[src/rtl/core_fetch_unit.sv]
// Instruction fetch and PC sequencing for the RV32I front end.
// It runs one outstanding word fetch at a time and has a one-entry skid register behind the decode buffer.
module core_fetch_unit #(
  parameter int unsigned           DATA_WIDTH = 32,
  parameter logic [DATA_WIDTH-1:0] RESET_PC   = '0
) (
  input  logic                  clk_i,
  input  logic                  rstn_i,
  input  logic                  redirect_i,
  input  logic [DATA_WIDTH-1:0] brj_pc_i,
  input  logic                  stall_i,
  output logic                  imem_req_o,
  output logic [DATA_WIDTH-1:0] imem_addr_o,
  input  logic                  imem_gnt_i,
  input  logic                  imem_rvalid_i,
  input  logic [DATA_WIDTH-1:0] imem_rdata_i,
  output logic                  instr_valid_o,
  output logic [DATA_WIDTH-1:0] instr_o,
  output logic [DATA_WIDTH-1:0] instr_pc_o,
  output logic                  flush_o
);

  localparam int unsigned PC_STEP = 4;

  typedef enum logic [1:0] {
    S_IDLE,
    S_REQ,
    S_WAIT,
    S_HOLD
  } state_e;

  state_e                state_q, state_d;
  logic [DATA_WIDTH-1:0] pc_q, pc_d;
  logic [DATA_WIDTH-1:0] fetch_pc_q, fetch_pc_d;
  logic [DATA_WIDTH-1:0] addr_q, addr_d;
  logic [DATA_WIDTH-1:0] skid_data_q, skid_data_d;
  logic [DATA_WIDTH-1:0] skid_pc_q, skid_pc_d;
  logic [DATA_WIDTH-1:0] instr_q, instr_d;
  logic [DATA_WIDTH-1:0] instr_pc_q, instr_pc_d;
  logic                  discard_q, discard_d;
  logic                  req_q, req_d;
  logic                  valid_q, valid_d;

  logic                  consume;
  logic [DATA_WIDTH-1:0] target;
  logic [DATA_WIDTH-1:0] fetch_next;
  logic [DATA_WIDTH-1:0] skid_next;

  assign consume    = valid_q & ~stall_i;
  assign target     = brj_pc_i & ~(DATA_WIDTH'(PC_STEP - 1));
  assign fetch_next = fetch_pc_q + DATA_WIDTH'(PC_STEP);
  assign skid_next  = skid_pc_q + DATA_WIDTH'(PC_STEP);

  // Next-state logic; a redirect at the end overrides the normal sequencing.
  always_comb begin
    state_d     = state_q;
    pc_d        = pc_q;
    fetch_pc_d  = fetch_pc_q;
    addr_d      = addr_q;
    skid_data_d = skid_data_q;
    skid_pc_d   = skid_pc_q;
    instr_d     = instr_q;
    instr_pc_d  = instr_pc_q;
    discard_d   = discard_q;
    req_d       = req_q;
    valid_d     = valid_q;

    if (consume) begin
      valid_d = 1'b0;
    end

    case (state_q)
      S_IDLE: begin
        state_d = S_REQ;
        req_d   = 1'b1;
        addr_d  = pc_q;
      end
      S_REQ: begin
        if (imem_gnt_i) begin
          fetch_pc_d = addr_q;
          req_d      = 1'b0;
          state_d    = S_WAIT;
        end
      end
      S_WAIT: begin
        if (imem_rvalid_i) begin
          if (discard_q) begin
            discard_d = 1'b0;
            req_d     = 1'b1;
            addr_d    = pc_q;
            state_d   = S_REQ;
          end else if (!valid_q || consume) begin
            valid_d    = 1'b1;
            instr_d    = imem_rdata_i;
            instr_pc_d = fetch_pc_q;
            pc_d       = fetch_next;
            addr_d     = fetch_next;
            req_d      = 1'b1;
            state_d    = S_REQ;
          end else begin
            skid_data_d = imem_rdata_i;
            skid_pc_d   = fetch_pc_q;
            state_d     = S_HOLD;
          end
        end
      end
      S_HOLD: begin
        if (consume) begin
          valid_d    = 1'b1;
          instr_d    = skid_data_q;
          instr_pc_d = skid_pc_q;
          pc_d       = skid_next;
          addr_d     = skid_next;
          req_d      = 1'b1;
          state_d    = S_REQ;
        end
      end
      default: begin
        state_d = S_IDLE;
        req_d   = 1'b0;
      end
    endcase

    if (redirect_i) begin
      pc_d    = target;
      valid_d = 1'b0;
      case (state_q)
        S_IDLE: begin
          addr_d = target;
        end
        // A pending request keeps its address; its response is dropped later.
        S_REQ: begin
          discard_d = 1'b1;
        end
        S_WAIT: begin
          if (imem_rvalid_i) begin
            discard_d = 1'b0;
            req_d     = 1'b1;
            addr_d    = target;
            state_d   = S_REQ;
          end else begin
            discard_d = 1'b1;
          end
        end
        S_HOLD: begin
          req_d   = 1'b1;
          addr_d  = target;
          state_d = S_REQ;
        end
        default: begin
          state_d = S_IDLE;
        end
      endcase
    end
  end

  always_ff @(posedge clk_i or negedge rstn_i) begin
    if (!rstn_i) begin
      state_q     <= S_IDLE;
      pc_q        <= RESET_PC;
      fetch_pc_q  <= '0;
      addr_q      <= RESET_PC;
      skid_data_q <= '0;
      skid_pc_q   <= '0;
      instr_q     <= '0;
      instr_pc_q  <= '0;
      discard_q   <= 1'b0;
      req_q       <= 1'b0;
      valid_q     <= 1'b0;
    end else begin
      state_q     <= state_d;
      pc_q        <= pc_d;
      fetch_pc_q  <= fetch_pc_d;
      addr_q      <= addr_d;
      skid_data_q <= skid_data_d;
      skid_pc_q   <= skid_pc_d;
      instr_q     <= instr_d;
      instr_pc_q  <= instr_pc_d;
      discard_q   <= discard_d;
      req_q       <= req_d;
      valid_q     <= valid_d;
    end
  end

  assign imem_req_o    = req_q;
  assign imem_addr_o   = addr_q;
  assign instr_valid_o = valid_q;
  assign instr_o       = instr_q;
  assign instr_pc_o    = instr_pc_q;
  assign flush_o       = redirect_i;

endmodule

[config.mk]
export PLATFORM = ihp-sg13g2
export DESIGN_NAME = core_fetch_unit
export DESIGN_NICKNAME = d
export VERILOG_FILES = /design/src/rtl/core_fetch_unit.sv
export SDC_FILE = /design/constraint.sdc
export NUM_CORES = 1
export LEC_CHECK = 0
export BUFFER_PORTS_ARGS = -buffer_cell sg13g2_buf_2
export CORE_UTILIZATION = 55
export CTS_CLUSTER_DIAMETER = 60
export DETAILED_ROUTE_END_ITERATION = 7
export GPL_TIMING_DRIVEN = 0
export PLACE_DENSITY = 0.89
export SLEW_MARGIN = 20
export SYNTH_ARGS = -nofsm -noshare
export SYNTH_HDL_FRONTEND = slang
export SYNTH_SLANG_ARGS = --single-unit
[constraint.sdc]
create_clock -name clk_i -period 2.29 [get_ports clk_i]
set_clock_uncertainty 0.2 [all_clocks]
set_input_delay 0 -clock clk_i [delete_from_list [all_inputs] [get_ports clk_i]]
set_output_delay 0 -clock clk_i [all_outputs]
set_load 0.1 [all_outputs]
[ihp-sg13g2_excerpts/config.mk]
# Excerpt of ihp-sg13g2/config.mk
# The design's config.mk overrides what is set with ?=.
export DONT_USE_CELLS += \
sg13g2_lgcp_1 \
sg13g2_sighold \
sg13g2_slgcp_1 \
sg13g2_dfrbp_2
export IO_PLACER_V ?= Metal2
export IO_PLACER_H ?= Metal3
export MIN_ROUTING_LAYER    ?= Metal2
export MAX_ROUTING_LAYER    ?= Metal5
[ihp-sg13g2_excerpts/tech.lef]
# Excerpt of ihp-sg13g2/lef/sg13g2_tech.lef
LAYER Metal2
  TYPE ROUTING ;
  DIRECTION VERTICAL ;
  PITCH 0.48 ;
  WIDTH 0.20 ;
END Metal2
LAYER Metal3
  TYPE ROUTING ;
  DIRECTION HORIZONTAL ;
  PITCH 0.42 ;
  WIDTH 0.20 ;
END Metal3
LAYER Metal4
  TYPE ROUTING ;
  DIRECTION VERTICAL ;
  PITCH 0.48 ;
  WIDTH 0.20 ;
END Metal4
LAYER Metal5
  TYPE ROUTING ;
  DIRECTION HORIZONTAL ;
  PITCH 0.42 ;
  WIDTH 0.20 ;
END Metal5
# Excerpt of ihp-sg13g2/lef/sg13g2_stdcell.lef
SITE CoreSite
  CLASS CORE ;
  SIZE 0.48 BY 3.78 ;
END CoreSite
[ihp-sg13g2_excerpts/setRC.tcl]
# Excerpt of ihp-sg13g2/setRC.tcl
# kohm/um and pF/um, for estimates until the routed wires are extracted.
set_layer_rc -layer Metal2 -resistance 2.53519E-03 -capacitance 1.69121E-04
set_layer_rc -layer Metal3 -resistance 1.54329E-03 -capacitance 1.82832E-04
set_layer_rc -layer Metal4 -resistance 6.31424E-04 -capacitance 1.66454E-04
set_layer_rc -layer Metal5 -resistance 6.84051E-04 -capacitance 8.57431E-05
set_wire_rc -signal -resistance 2.07259E-03 -capacitance 1.73072E-04
set_wire_rc -clock -resistance 2.48603E-03 -capacitance 1.44812E-04
[ihp-sg13g2_excerpts/cells.lib]
/* An excerpt, not the whole library; the values are those that the flow read. It holds, for a
   selection of cell families, the type with the most total area after synthesis (run 1). Some cells
   of the worst setup path after synthesis (run 1) are included. Some of that path's arcs have their
   delay table, with only the index points near the path's slews and loads. Of an arc's conditions,
   only those that set its delay on the path are kept. The other tables are samples, cut to their
   first index points. Other cells, attributes and tables are omitted. */
/* ihp-sg13g2/lib/sg13g2_stdcell_typ_1p20V_25C.lib */
library (sg13g2_stdcell_typ_1p20V_25C) {
  delay_model : table_lookup;
  capacitive_load_unit (1,pf);
  leakage_power_unit : "1pW";
  time_unit : "1ns";
  voltage_unit : "1V";
  nom_temperature : 25;
  nom_voltage : 1.2;
  operating_conditions (sg13g2_stdcell_typ_1p20V_25C) {
    process : 1;
    temperature : 25;
    voltage : 1.2;
  }
  power_lut_template (POWER_7x7ds1) {
    variable_1 : input_transition_time;
    variable_2 : total_output_net_capacitance;
  }
  lu_table_template (TIMING_DELAY_7x7ds1) {
    variable_1 : input_net_transition;
    variable_2 : total_output_net_capacitance;
  }
  power_lut_template (passive_POWER_7x1ds1) {
    variable_1 : input_transition_time;
  }
  cell (sg13g2_buf_1) {
    area : 7.2576;
    pin (X) {
      direction : "output";
      function : "A";
      timing () {
        related_pin : "A";
        timing_sense : positive_unate;
        timing_type : combinational;
        cell_rise (TIMING_DELAY_7x7ds1) {
          index_1 ("0.0966, 0.174, 0.3294, 0.6408, 1.263");
          index_2 ("0.001, 0.0234, 0.039");
          values ( \
            "0.0829743, 0.149228, 0.192875", \
            "0.103788, 0.170779, 0.214343", \
            "0.132908, 0.202704, 0.246186", \
            "0.172056, 0.249008, 0.292117", \
            "0.224761, 0.315172, 0.358203" \
          );
        }
      }
    }
    pin (A) {
      direction : "input";
      capacitance : 0.00226339;
    }
  }
  cell (sg13g2_dfrbpq_1) {
    area : 48.9888;
    cell_leakage_power : 510.516;
    pin (Q) {
      direction : "output";
      function : "IQ";
      timing () {
        related_pin : "CLK";
        timing_sense : non_unate;
        timing_type : rising_edge;
        cell_rise (TIMING_DELAY_7x7ds1) {
          index_1 ("0.0186, 0.0966, 0.174");
          index_2 ("0.0648, 0.108, 0.18");
          values ( \
            "0.336742, 0.456284, 0.655461", \
            "0.374646, 0.494267, 0.693571", \
            "0.400172, 0.519756, 0.718981" \
          );
        }
      }
    }
    pin (CLK) {
      direction : "input";
      capacitance : 0.00276968;
      internal_power () {
        rise_power (passive_POWER_7x1ds1) {
          index_1 ("0.0186, 0.0966");
          values ( \
            "0.0110468, 0.0106605" \
          );
        }
      }
    }
    pin (D) {
      direction : "input";
      capacitance : 0.00141962;
    }
    pin (RESET_B) {
      direction : "input";
      capacitance : 0.00508666;
    }
    ff (IQ,IQN) {
      clear : "RESET_B'";
      clocked_on : "CLK";
      next_state : "D";
    }
  }
  cell (sg13g2_mux2_1) {
    area : 18.144;
    cell_leakage_power : 246.339;
    pin (X) {
      direction : "output";
      function : "(!S*A0)+(S*A1)";
      timing () {
        related_pin : "S";
        timing_sense : negative_unate;
        timing_type : combinational;
        when : "(A0 * !A1)";
        cell_fall (TIMING_DELAY_7x7ds1) {
          index_1 ("0.0186, 0.0966, 0.174, 0.3294");
          index_2 ("0.001, 0.0234, 0.039");
          values ( \
            "0.138607, 0.204684, 0.240811", \
            "0.171992, 0.237997, 0.274246", \
            "0.193266, 0.259153, 0.295551", \
            "0.223782, 0.289763, 0.326061" \
          );
        }
      }
      internal_power () {
        related_pin : "S";
        rise_power (POWER_7x7ds1) {
          index_1 ("0.0186, 0.0966, 0.174");
          index_2 ("0.001, 0.0234, 0.039");
          values ( \
            "0.00907677, 0.00945737, 0.00948487", \
            "0.00898543, 0.00934673, 0.00940513", \
            "0.00895423, 0.00924473, 0.00930633" \
          );
        }
      }
    }
    pin (A0) {
      direction : "input";
      capacitance : 0.00278055;
    }
    pin (A1) {
      direction : "input";
      capacitance : 0.00288461;
    }
    pin (S) {
      direction : "input";
      capacitance : 0.00505031;
    }
  }
  cell (sg13g2_nand2_1) {
    area : 7.2576;
    cell_leakage_power : 81.2456;
    pin (Y) {
      direction : "output";
      function : "!(A*B)";
    }
    pin (A) {
      direction : "input";
      capacitance : 0.00288593;
    }
    pin (B) {
      direction : "input";
      capacitance : 0.00297812;
    }
  }
  cell (sg13g2_nand3b_1) {
    area : 12.7008;
    pin (Y) {
      direction : "output";
      function : "!(!A_N*B*C)";
      timing () {
        related_pin : "C";
        timing_sense : negative_unate;
        timing_type : combinational;
        cell_fall (TIMING_DELAY_7x7ds1) {
          index_1 ("0.0186, 0.0966");
          index_2 ("0.001, 0.0234, 0.039");
          values ( \
            "0.0602347, 0.196311, 0.289526", \
            "0.0852217, 0.226951, 0.320666" \
          );
        }
      }
    }
    pin (A_N) {
      direction : "input";
      capacitance : 0.00222256;
    }
    pin (B) {
      direction : "input";
      capacitance : 0.00297309;
    }
    pin (C) {
      direction : "input";
      capacitance : 0.00298984;
    }
  }
  cell (sg13g2_nor2_1) {
    area : 7.2576;
    pin (Y) {
      direction : "output";
      function : "!(A+B)";
      timing () {
        related_pin : "A";
        timing_sense : negative_unate;
        timing_type : combinational;
        cell_rise (TIMING_DELAY_7x7ds1) {
          index_1 ("0.0186, 0.0966");
          index_2 ("0.001, 0.0234, 0.039");
          values ( \
            "0.0419479, 0.172917, 0.262696", \
            "0.0656106, 0.20404, 0.294121" \
          );
        }
      }
    }
    pin (A) {
      direction : "input";
      capacitance : 0.00304068;
    }
    pin (B) {
      direction : "input";
      capacitance : 0.00291906;
    }
  }
}
* Word level (Yosys, flattened, before mapping)
Index checks and enable logic that the tools add are counted.
Word-level totals: register bits after elaboration 229, input bits 70, output and inout port bits 99, logic and storage cells 92
Operators by class: $add $sub $neg 2, reductions and logical operators 10, multiplexer cells 54, bitwise gates (word level) 4, equality and inequality tests 11
Operator list (number):
- $mux W32 | 19
- $pmux W32 S2 | 4
- $pmux W32 S3 | 1
- $add A32 B3 Y32 const B | 2
- $mux W1 | 17
- $mux W2 | 7
- $ne A3 B3 Y1 const B | 4
- $reduce_and A5 Y1 | 2
- $ne A2 B2 Y1 const B | 4
- $pmux W2 S4 | 1
- $pmux W1 S2 | 3
- $eq A2 B2 Y1 const B | 2
- $pmux W1 S4 | 1
- $pmux W2 S2 | 1
- $reduce_and A4 Y1 | 1
- $not A1 Y1 | 3
- $reduce_bool A3 Y1 | 1
- $eq A2 B1 Y1 const B | 1
- $logic_not A2 Y1 | 1
- $reduce_and A2 Y1 | 1
- $reduce_bool A2 Y1 | 1
- $reduce_or A2 Y1 | 1
- $and A1 B1 Y1 | 1
- $logic_not A1 Y1 | 1
- $logic_or A1 B1 Y1 | 1

* Depth between registers and ports, before layout
Gate-level depths: netlist (run 1).
word-level depth 10, gate-level depth with buffers 10, depth with buffers taken out 6

* Least setup slack after synthesis (run 1)
No wires, ideal clock.
path kind reg-to-reg, start point reg valid_q, in the netlist instr_valid_o, end point reg skid_data_q[29], cell stages (with the launch flop) 9, clock period less this slack 1.831 ns, data required time 1.968 ns, path slack 0.459 ns, setup time 0.122 ns, path buffers 5, arrival time 1.509 ns, cells stage by stage dfrbpq_1 -> buf_1 -> nand3b_1 -> buf_1 -> nor2_1 -> buf_2 -> buf_2 -> buf_1 -> mux2_1
Between the ends: longest elaborated chain between the ends 4, elaborated cells between the ends (all ways) 5, those cells by class bitwise (2); reduce/logical (3)
RTL lines:
- start, declared | RTL line 42 | logic valid_q, valid_d;
- start signal, assigned | RTL line 181 | valid_q <= valid_d;
- $and A1 B1 Y1 or $logic_not A1 Y1 (tied branches) | RTL line 49, 92
- $logic_or A1 B1 Y1 (*) | RTL line 92 | end else if (!valid_q || consume) begin
- $not A1 Y1 (no line) (*)
- $reduce_and A4 Y1 (no line) (*)
- end signal, assigned | RTL line 175 | skid_data_q <= skid_data_d;
- end, declared | RTL line 36 | logic [DATA_WIDTH-1:0] skid_data_q, skid_data_d;
Every way passes the cells marked *; elsewhere a longest branch is shown, timed or not. A chain may end at the register's enable or synchronous reset.

* Worst setup path after layout (run 1)
start point reg state_q[0], end point reg addr_q[1], in the netlist imem_addr_o[1]
Between the ends: longest elaborated chain between the ends 5, elaborated cells between the ends (all ways) 8, those cells by class eq/ne (2); mux (4); reduce/logical (2)
RTL lines:
- start, declared | RTL line 32 | state_e state_q, state_d;
- start signal, assigned | RTL line 171 | state_q <= state_d;
- $eq A2 B2 Y1 or $logic_not A2 Y1 (tied branches) | RTL line 72, 127
- $pmux W32 S3 | RTL line 72 | case (state_q)
- $mux W32 | RTL line 136 | if (imem_rvalid_i) begin
- $pmux W32 S2 | RTL line 127 | case (state_q)
- $mux W32 (*) | RTL line 124 | if (redirect_i) begin
- named net addr_d[1] | RTL line 35 | logic [DATA_WIDTH-1:0] addr_q, addr_d;
- end signal, assigned | RTL line 174 | addr_q <= addr_d;
- end, declared | RTL line 35
The timed path passes the listed nets; every way through them passes the cells marked *.

* The excerpt's cells in the synthesized netlist (run 1)
Cells by type:
- dfrbpq_1 | number 229, total area 11218.4 um2
- mux2_1 | number 89, total area 1614.8 um2
- nand2_1 | number 161, total area 1168.5 um2
- buf_1 | number 100, total area 725.8 um2
- nor2_1 | number 31, total area 225.0 um2
- nand3b_1 | number 2, total area 25.4 um2
- types not in the excerpt (23) | number 659, total area 6636.1 um2
- all cells | number 1271, total area 21614.0 um2

* Worst setup path after synthesis (run 1), arc by arc
No wires, ideal clock.
Start of the path: path kind reg-to-reg, clock arrival at the launching flip-flop 0.0000 ns
Arcs:
- dfrbpq_1 | timing arc CLK -> Q, edge in and out rise -> rise, input slew 0.0000 ns, fanout 2, load capacitance 0.1023 pF, cell delay 0.4314 ns, arrival at the output 0.4314 ns
- buf_1 | timing arc A -> X, edge in and out rise -> rise, input slew 0.4194 ns, fanout 6, load capacitance 0.0175 pF, cell delay 0.1971 ns, arrival at the output 0.6286 ns
- nand3b_1 | timing arc C -> Y, edge in and out rise -> fall, input slew 0.0871 ns, fanout 1, load capacitance 0.0022 pF, cell delay 0.0900 ns, arrival at the output 0.7185 ns
- buf_1 | timing arc A -> X, edge in and out fall -> fall, input slew 0.0508 ns, fanout 6, load capacitance 0.0186 pF, cell delay 0.1101 ns, arrival at the output 0.8286 ns
- nor2_1 | timing arc A -> Y, edge in and out fall -> rise, input slew 0.0662 ns, fanout 1, load capacitance 0.0027 pF, cell delay 0.0665 ns, arrival at the output 0.8951 ns
- buf_2 | timing arc A -> X, edge in and out rise -> rise, input slew 0.0477 ns, fanout 7, load capacitance 0.0182 pF, cell delay 0.0965 ns, arrival at the output 0.9916 ns
- buf_2 | timing arc A -> X, edge in and out rise -> rise, input slew 0.0493 ns, fanout 10, load capacitance 0.0457 pF, cell delay 0.1397 ns, arrival at the output 1.1313 ns
- buf_1 | timing arc A -> X, edge in and out rise -> rise, input slew 0.1022 ns, fanout 10, load capacitance 0.0367 pF, cell delay 0.1880 ns, arrival at the output 1.3192 ns
- mux2_1 | timing arc S -> X, edge in and out rise -> fall, input slew 0.1575 ns, fanout 1, load capacitance 0.0014 pF, cell delay 0.1900 ns, arrival at the output 1.5092 ns
End of the path: arrival time 1.5092 ns, data required time 1.9684 ns, path slack 0.4591 ns

==> results of run 1 <==
==> metal layers <==
metal,global-route usage (%),vias up
Metal5,0.643,-
Metal3,21.9,1218
Metal1,-,5413
Metal4,3.68,114
Metal2,35.8,5607
==> registers in the layout, indices dropped and copies added (netlist names) <==
signal         flops
pc_q              32
state_q            2
instr_o           32
skid_data_q       32
discard_q          1
instr_pc_o        32
instr_valid_o      1
imem_addr_o       32
fetch_pc_q        32
imem_req_o         1
skid_pc_q         32
==> worst paths after layout <==
kind	slack [ns]	startpoint	end	cells after the start
min in group asynchronous	0.24	rstn_i	imem_addr_o[19]	3
max reg2reg	0.01	state_q[0]	imem_addr_o[1]	11
min	0.04	redirect_i	flush_o	2
max in group asynchronous	0.84	rstn_i	skid_pc_q[29]	6
min reg2reg	0.08	instr_pc_o[17]	instr_pc_o[17]	2
max	0.01	state_q[0]	imem_addr_o[1]	11
==> worst max-delay path: stages, from the launching register on <==
cell and delay (ns):
dfrbpq_1 0.17, buf_2 0.10, buf_1 0.11, buf_1 0.18
a21oi_1 0.10, buf_1 0.13, buf_1 0.28, buf_1 0.22
buf_1 0.32, a22oi_1 0.15, a21oi_1 0.12, a21o_1 0.09
==> layout make-up <==
| class | count | area [um2] | share of cell area (%) |
|---|---|---|---|
| Sequential cell | 229 | 11200 | 41.6 |
| Multi-Input combinational cell | 877 | 9150 | 33.9 |
| Timing Repair Buffer | 355 | 3560 | 13.2 |
| Clock buffer | 42 | 1710 | 6.34 |
| Buffer | 128 | 1060 | 3.93 |
| Inverter | 37 | 201 | 0.747 |
| Clock inverter | 9 | 72.6 | 0.269 |
==> what timing repair did <==
item	4_1_cts	5_1_grt
pin swaps	0	3
hold endpoints to repair	134	0
setup buffers	0	7
gates resized for setup	4	18
setup endpoints to repair	44	94
hold buffers	70	0
==> power groups by stage <==
stage	combinational (mW)	sequential, mW	clock, mW
6_report	6.73	7.38	3.69
5_1_grt	7.03	7.45	3.82
4_1_cts	6.55	7.35	3.66
3_5_place_dp	6.41	7.39	0
3_3_place_gp	6.03	7.38	0
2_1_floorplan	2.23	9.61	0
==> cell usage in the layout, fill, tap and decap left out, drive strengths merged, types with 3 or more instances in the layout <==
cell / count
dfrbpq: 229
nor4: 11
nor2b: 19
nor2: 31
dlygate4sd3: 70
a21o: 9
nand4: 26
a22oi: 73
nand2: 161
o21ai: 129
xnor2: 43
and3: 7
nand2b: 7
buf: 455
a221oi: 18
mux2: 89
nor3: 11
nand3: 44
a21oi: 94
or2: 10
inv: 46
and2: 77
and4: 3
xor2: 11
==> logic make-up (layout without fill, tap and decap cells) <==
family | Yosys count | in the layout | share of synthesized area [%]
buffers and inverters | 165 | 571 | 5.83
multiplexers | 89 | 89 | 7.47
XOR/XNOR | 54 | 54 | 3.63
flip-flops | 229 | 229 | 51.9
AND/OR/NAND/NOR | 411 | 411 | 16.4
AO/OA/AOI/OAI | 323 | 323 | 14.8
==> per-stage QoR <==
stage | util (%) | hold WS [ns] | setup slack (ns) | area (um2)
after floorplan | - | -0.103 | 0.459 | 21600
after global placement | 59.4 | -0.0198 | -0.939 | 23100
after detailed placement | 61.6 | -0.0125 | -0.158 | 23900
after CTS | 69.1 | 0.0403 | 0.00962 | 26900
after global routing | 69.4 | 0.0454 | 0.00477 | 27000
final | 69.4 | 0.0427 | 0.0148 | 27000
==> run metrics, run 1 <==
Worst Setup Path Type=flip-flop to flip-flop; Synth top cells by count=dfrbpq_1 (229), nand2_1 (161), o21ai_1 (129); Final Total Pwr=17.8 mW; P_leak=slightly below 1000 nW; Detailed Route WL=around 64000 um; first-pass GRT wire length=about 94000 um; clock tree root buffer cell=buf_8; Switching Fraction=roughly 38%; Metal2 wire length=between 20000 and 30000 um; Antenna Nets Post-Route=0; global route total overflow=0; final net count=1739; sequential area share after synthesis=slightly above 50%; Combinational Power Share=37.8%; Worst-Skew Late Latency=around 0.29 ns; die width=between 200 and 250 um; Die Ht=~230 um; top area cells in the synthesized netlist=dfrbpq_1 (52%), mux2_1 (7.5%), o21ai_1 (5.4%); DR top layer=Metal5; CTS tree=built; CP startpoint kind=flip-flop; Yosys cell types=29; Metal4 wire len=9330 um; pins over their fanout limit=0; Final setup viols=0; DIE AREA=54400 um2; CTS H-tree depth=3; max-cap violations=0; count leader, synth=dfrbpq_1; Starting Density=55.6%; vias per cell=about 7.4; Arr. time, crit path=between 2 and 2.5 ns; Primary FF master, synth=dfrbpq_1; setup TNS=0 ns; Layout area overhead=24.8%; share of layout cells above drive strength 1=16.0%; normalized max-slew margin=81.4%; Final period util=99.4%; Req. time, crit path=between 2 and 2.5 ns; vias in the first global route=~12000; outcome=finished clean; Final HPWL DP=about 46000 um; DR iter-0 viols=1355; switching pwr=roughly 6.7 mW; Yosys top cell area share=between 50% and 60%; netlist area before placement=between 20000 and 25000 um2; Final Max Slew Viols=0; area leader, netlist=dfrbpq_1; clock sink count=between 200 and 250; VDD IR-drop max=~12000 uV; mean post-synth cell area=17.0 um2; port bufs=between 150 and 200; Final Hold Fails=0; # fillers=roughly 1700; I/O pins=approximately 170; Int Power=between 10 and 15 mW; Tap Cells=0; row count=52; Pwr Density=approximately 660 nW/um2; Final Non-Filler Cells=1677; Seq cells post-synth=229; min Tclk post-route=roughly 2.3 ns; Core ar.=approximately 40000 um2; largest net degree at the start of global routing=9; crit-path max FO=8; antenna diode count=0; antenna violations before repair=0; Clk network pwr share=20.7%; placed cells=about 1500; Tightest Pin Transition=between 0.4 and 0.5 ns; Placer Congestion=0.514; Flop pwr share=approximately 42%; Num CTS Buffers=41; first drt pass iteration count=5; Hold Crit Class=input pin to output port; drt wl/cell=between 30 and 40 um; post-synthesis cell count=1271; CP Capture Type=flip-flop; All-Layer GR Usage=about 15%; Routed Metal3 length=roughly 26000 um; Reg clk slew, reported paths=roughly 0.02 ns; clk buf depth=3; RSZ-0062 raised after global routing=no; DRC viols=0; DR vias=approximately 12000; Peak Freq=0.440 GHz; Yosys warning count=1; syn nets=between 1000 and 1500
Note: power is estimated with default switching activity, not from simulation.
==> run 2: changes to the inputs <==
--- a/config.mk
+++ b/config.mk
@@ -6,11 +6,14 @@
 export NUM_CORES = 1
 export LEC_CHECK = 0
 export BUFFER_PORTS_ARGS = -buffer_cell sg13g2_buf_2
-export CORE_UTILIZATION = 55
+export CELL_PAD_IN_SITES_DETAIL_PLACEMENT = 1
+export CELL_PAD_IN_SITES_GLOBAL_PLACEMENT = 2
+export CORE_UTILIZATION = 42
 export CTS_CLUSTER_DIAMETER = 60
+export CTS_CLUSTER_SIZE = 8
 export DETAILED_ROUTE_END_ITERATION = 7
 export GPL_TIMING_DRIVEN = 0
-export PLACE_DENSITY = 0.89
+export PLACE_DENSITY = 0.95
 export SLEW_MARGIN = 20
 export SYNTH_ARGS = -nofsm -noshare
 export SYNTH_HDL_FRONTEND = slang
==> run 2 against run 1 <==
Compared with the run above:
- the flow now finishes with violations (setup timing)
- sequential share of layout area shrank 0.68 points
- count of clock-buffer cells in the layout grew 10
- sequential cell count is the same
- design area grew 1.7%
- critical endpoint is now pc_q[13]
- highest routed layer unchanged
==> run metrics, run 2 (synthesized netlist as in run 1, its figures left out) <==
outcome=finished, violations left; failing checks=setup timing; Core ar.=50500 um2 (+30%); Placer Congestion=0.518 (+0.78%); Worst-Skew Late Latency=0.31 ns (+0.02 ns); first drt pass iteration count=5 (unchanged); Routed Metal3 length=30000 um (+17%); Final period util=100% (+0.65 points); I/O pins=169 (unchanged); DR vias=11402 (-7.7%); largest net degree at the start of global routing=9 (unchanged); CP Capture Type=flip-flop; Antenna Nets Post-Route=0 (unchanged); Final Hold Fails=0 (unchanged); hold depth=2 (unchanged); vias in the first global route=11737 (-1.0%); antenna diode count=0 (unchanged); final net count=1742 (+0.17%); Hold Crit Class=input pin to output port; Pwr Density=672 nW/um2 (+1.8%); Final HPWL DP=50200 um (+9.1%); Final setup viols=1 (+1); Fin Hold WS=0.0381 ns (-0.00457 ns); Worst Setup Path Type=input pin to flip-flop; first-pass GRT wire length=95000 um (+1.6%); Peak Freq=0.437 GHz (-0.65%); clk buf depth=3 (unchanged); Detailed Route WL=65700 um (+3.4%); CTS tree=built; setup TNS=-0.0000384 ns (-0.0000384 ns); Metal4 wire len=3000 um (-68%); Req. time, crit path=2.28 ns (+0.02 ns); Num CTS Buffers=42 (+2.4%); Arr. time, crit path=2.28 ns (+0.03 ns); DIE AREA=68600 um2 (+26%); port bufs=164 (unchanged); vias per cell=6.73 (-8.6%); CTS H-tree depth=3 (unchanged); Layout area overhead=26.8%; crit-path max FO=8 (unchanged); normalized max-slew margin=80.8% (-0.51 points); Final WS setup=-0.0000384 ns (-0.0148 ns); pins over their fanout limit=0 (unchanged); share of layout cells above drive strength 1=16.3% (+0.31 points); All-Layer GR Usage=12.3% (-2.8 points); Final Max Slew Viols=0 (unchanged); Reg clk slew, reported paths=0.03 ns (about the same); Tightest Pin Transition=0.480 ns (+0.0128 ns); row count=59 (+13%); Tap Cells=0 (unchanged); drt wl/cell=38.8 um (+2.4%); DRC viols=0 (unchanged); DR iter-0 viols=855 (-37%); min Tclk post-route=2.29 ns (+0.0148 ns); VDD IR-drop max=10800 uV (-11%); global route total overflow=0 (unchanged); die width=262 um (+12%); clock tree root buffer cell=buf_8; most common cell after layout, fill and taps aside=dfrbpq_1; Metal2 wire length=32600 um (+20%); Reg2Reg Depth=11 (unchanged); clock sink count=229 (unchanged); Starting Density=42.8% (-13 points); antenna violations before repair=0 (unchanged); most frequent cells in the layout=dfrbpq_1 (229), buf_2 (202), buf_1 (201); P_leak=1480 nW (+53%); CP startpoint kind=input pin; max-cap violations=0 (unchanged); Die Ht=262 um (+12%)
## run 2: changes by cell type in the layout (fill, tap and decap cells not counted)
cell,delta
inv_1,+10
buf_16,+7
inv_2,-5
buf_8,+3
buf_1,-2
buf_4,+2
buf_2,+1
dlygate4sd3_1,+1
## run 2: metal layers
layer   share of wire, %  vias up  GRT usage, %
Metal2                50     5562          29.9
Metal1                 -     5433             -
Metal3                46      393          19.9
Metal4               4.6       14         0.477
Metal5              0.16        -             0
## run 2: worst paths after layout
| path | from | slack [ns] | endpoint |
|---|---|---|---|
| setup / recovery | redirect_i | -0.00004 | pc_q[13] |
| hold / removal | redirect_i | 0.04 | flush_o |
| setup reg to reg | state_q[1] | 0.11 | imem_addr_o[19] |
| hold reg to reg | instr_pc_o[18] | 0.08 | instr_pc_o[18] |
| max in group asynchronous | rstn_i | 1.16 | imem_addr_o[1] |
| min in group asynchronous | rstn_i | 0.05 | instr_o[22] |
## run 2: worst max-delay path: stages
cell,delay (ns)
dlygate4sd3_1,0.35
buf_2,0.08
dlygate4sd3_1,0.38
buf_1,0.17
buf_1,0.26
buf_1,0.18
buf_1,0.27
a22oi_1,0.14
dlygate4sd3_1,0.42
nand2_1,0.04
## run 2: area by class of cell
type                    instances  area (um2)
repair buffers                357        3590
flip-flops and latches        229       11200
inverters                      37         201
clock inverters                14        90.7
multi-input cells             877        9150
fillers                      3285       23100
clock buffers                  52        2100
plain buffers                 128        1060
## run 2: stage by stage
stage / cells / total power [mW] / util (%) / instance area (um2) / setup WS, ns
floorplan: 1271 / 11.8 / - / 21600 / 0.459
global placement: 1435 / 13.5 / 45.7 / 23100 / -1.07
detailed placement: 1551 / 13.9 / 47.4 / 23900 / -0.424
CTS: 1688 / 18.3 / 54.1 / 27300 / 0.0103
global route: 1694 / 19.0 / 54.3 / 27400 / -0.00674
finish: 1694 / 18.4 / 54.3 / 27400 / -0.0000384
## run 2: repair_timing
action,in CTS,in global routing
pin swaps,0,2
gates resized for setup,10,17
setup buffers,0,6
setup endpoints to repair,74,92
hold endpoints to repair,133,0
hold buffers,71,0
## run 2: report_power, final
group | switching (mW) | internal, mW
logic | 4.94 | 1.76
clock network | 1.41 | 2.93
registers | 0.463 | 6.91
total | 6.81 | 11.6
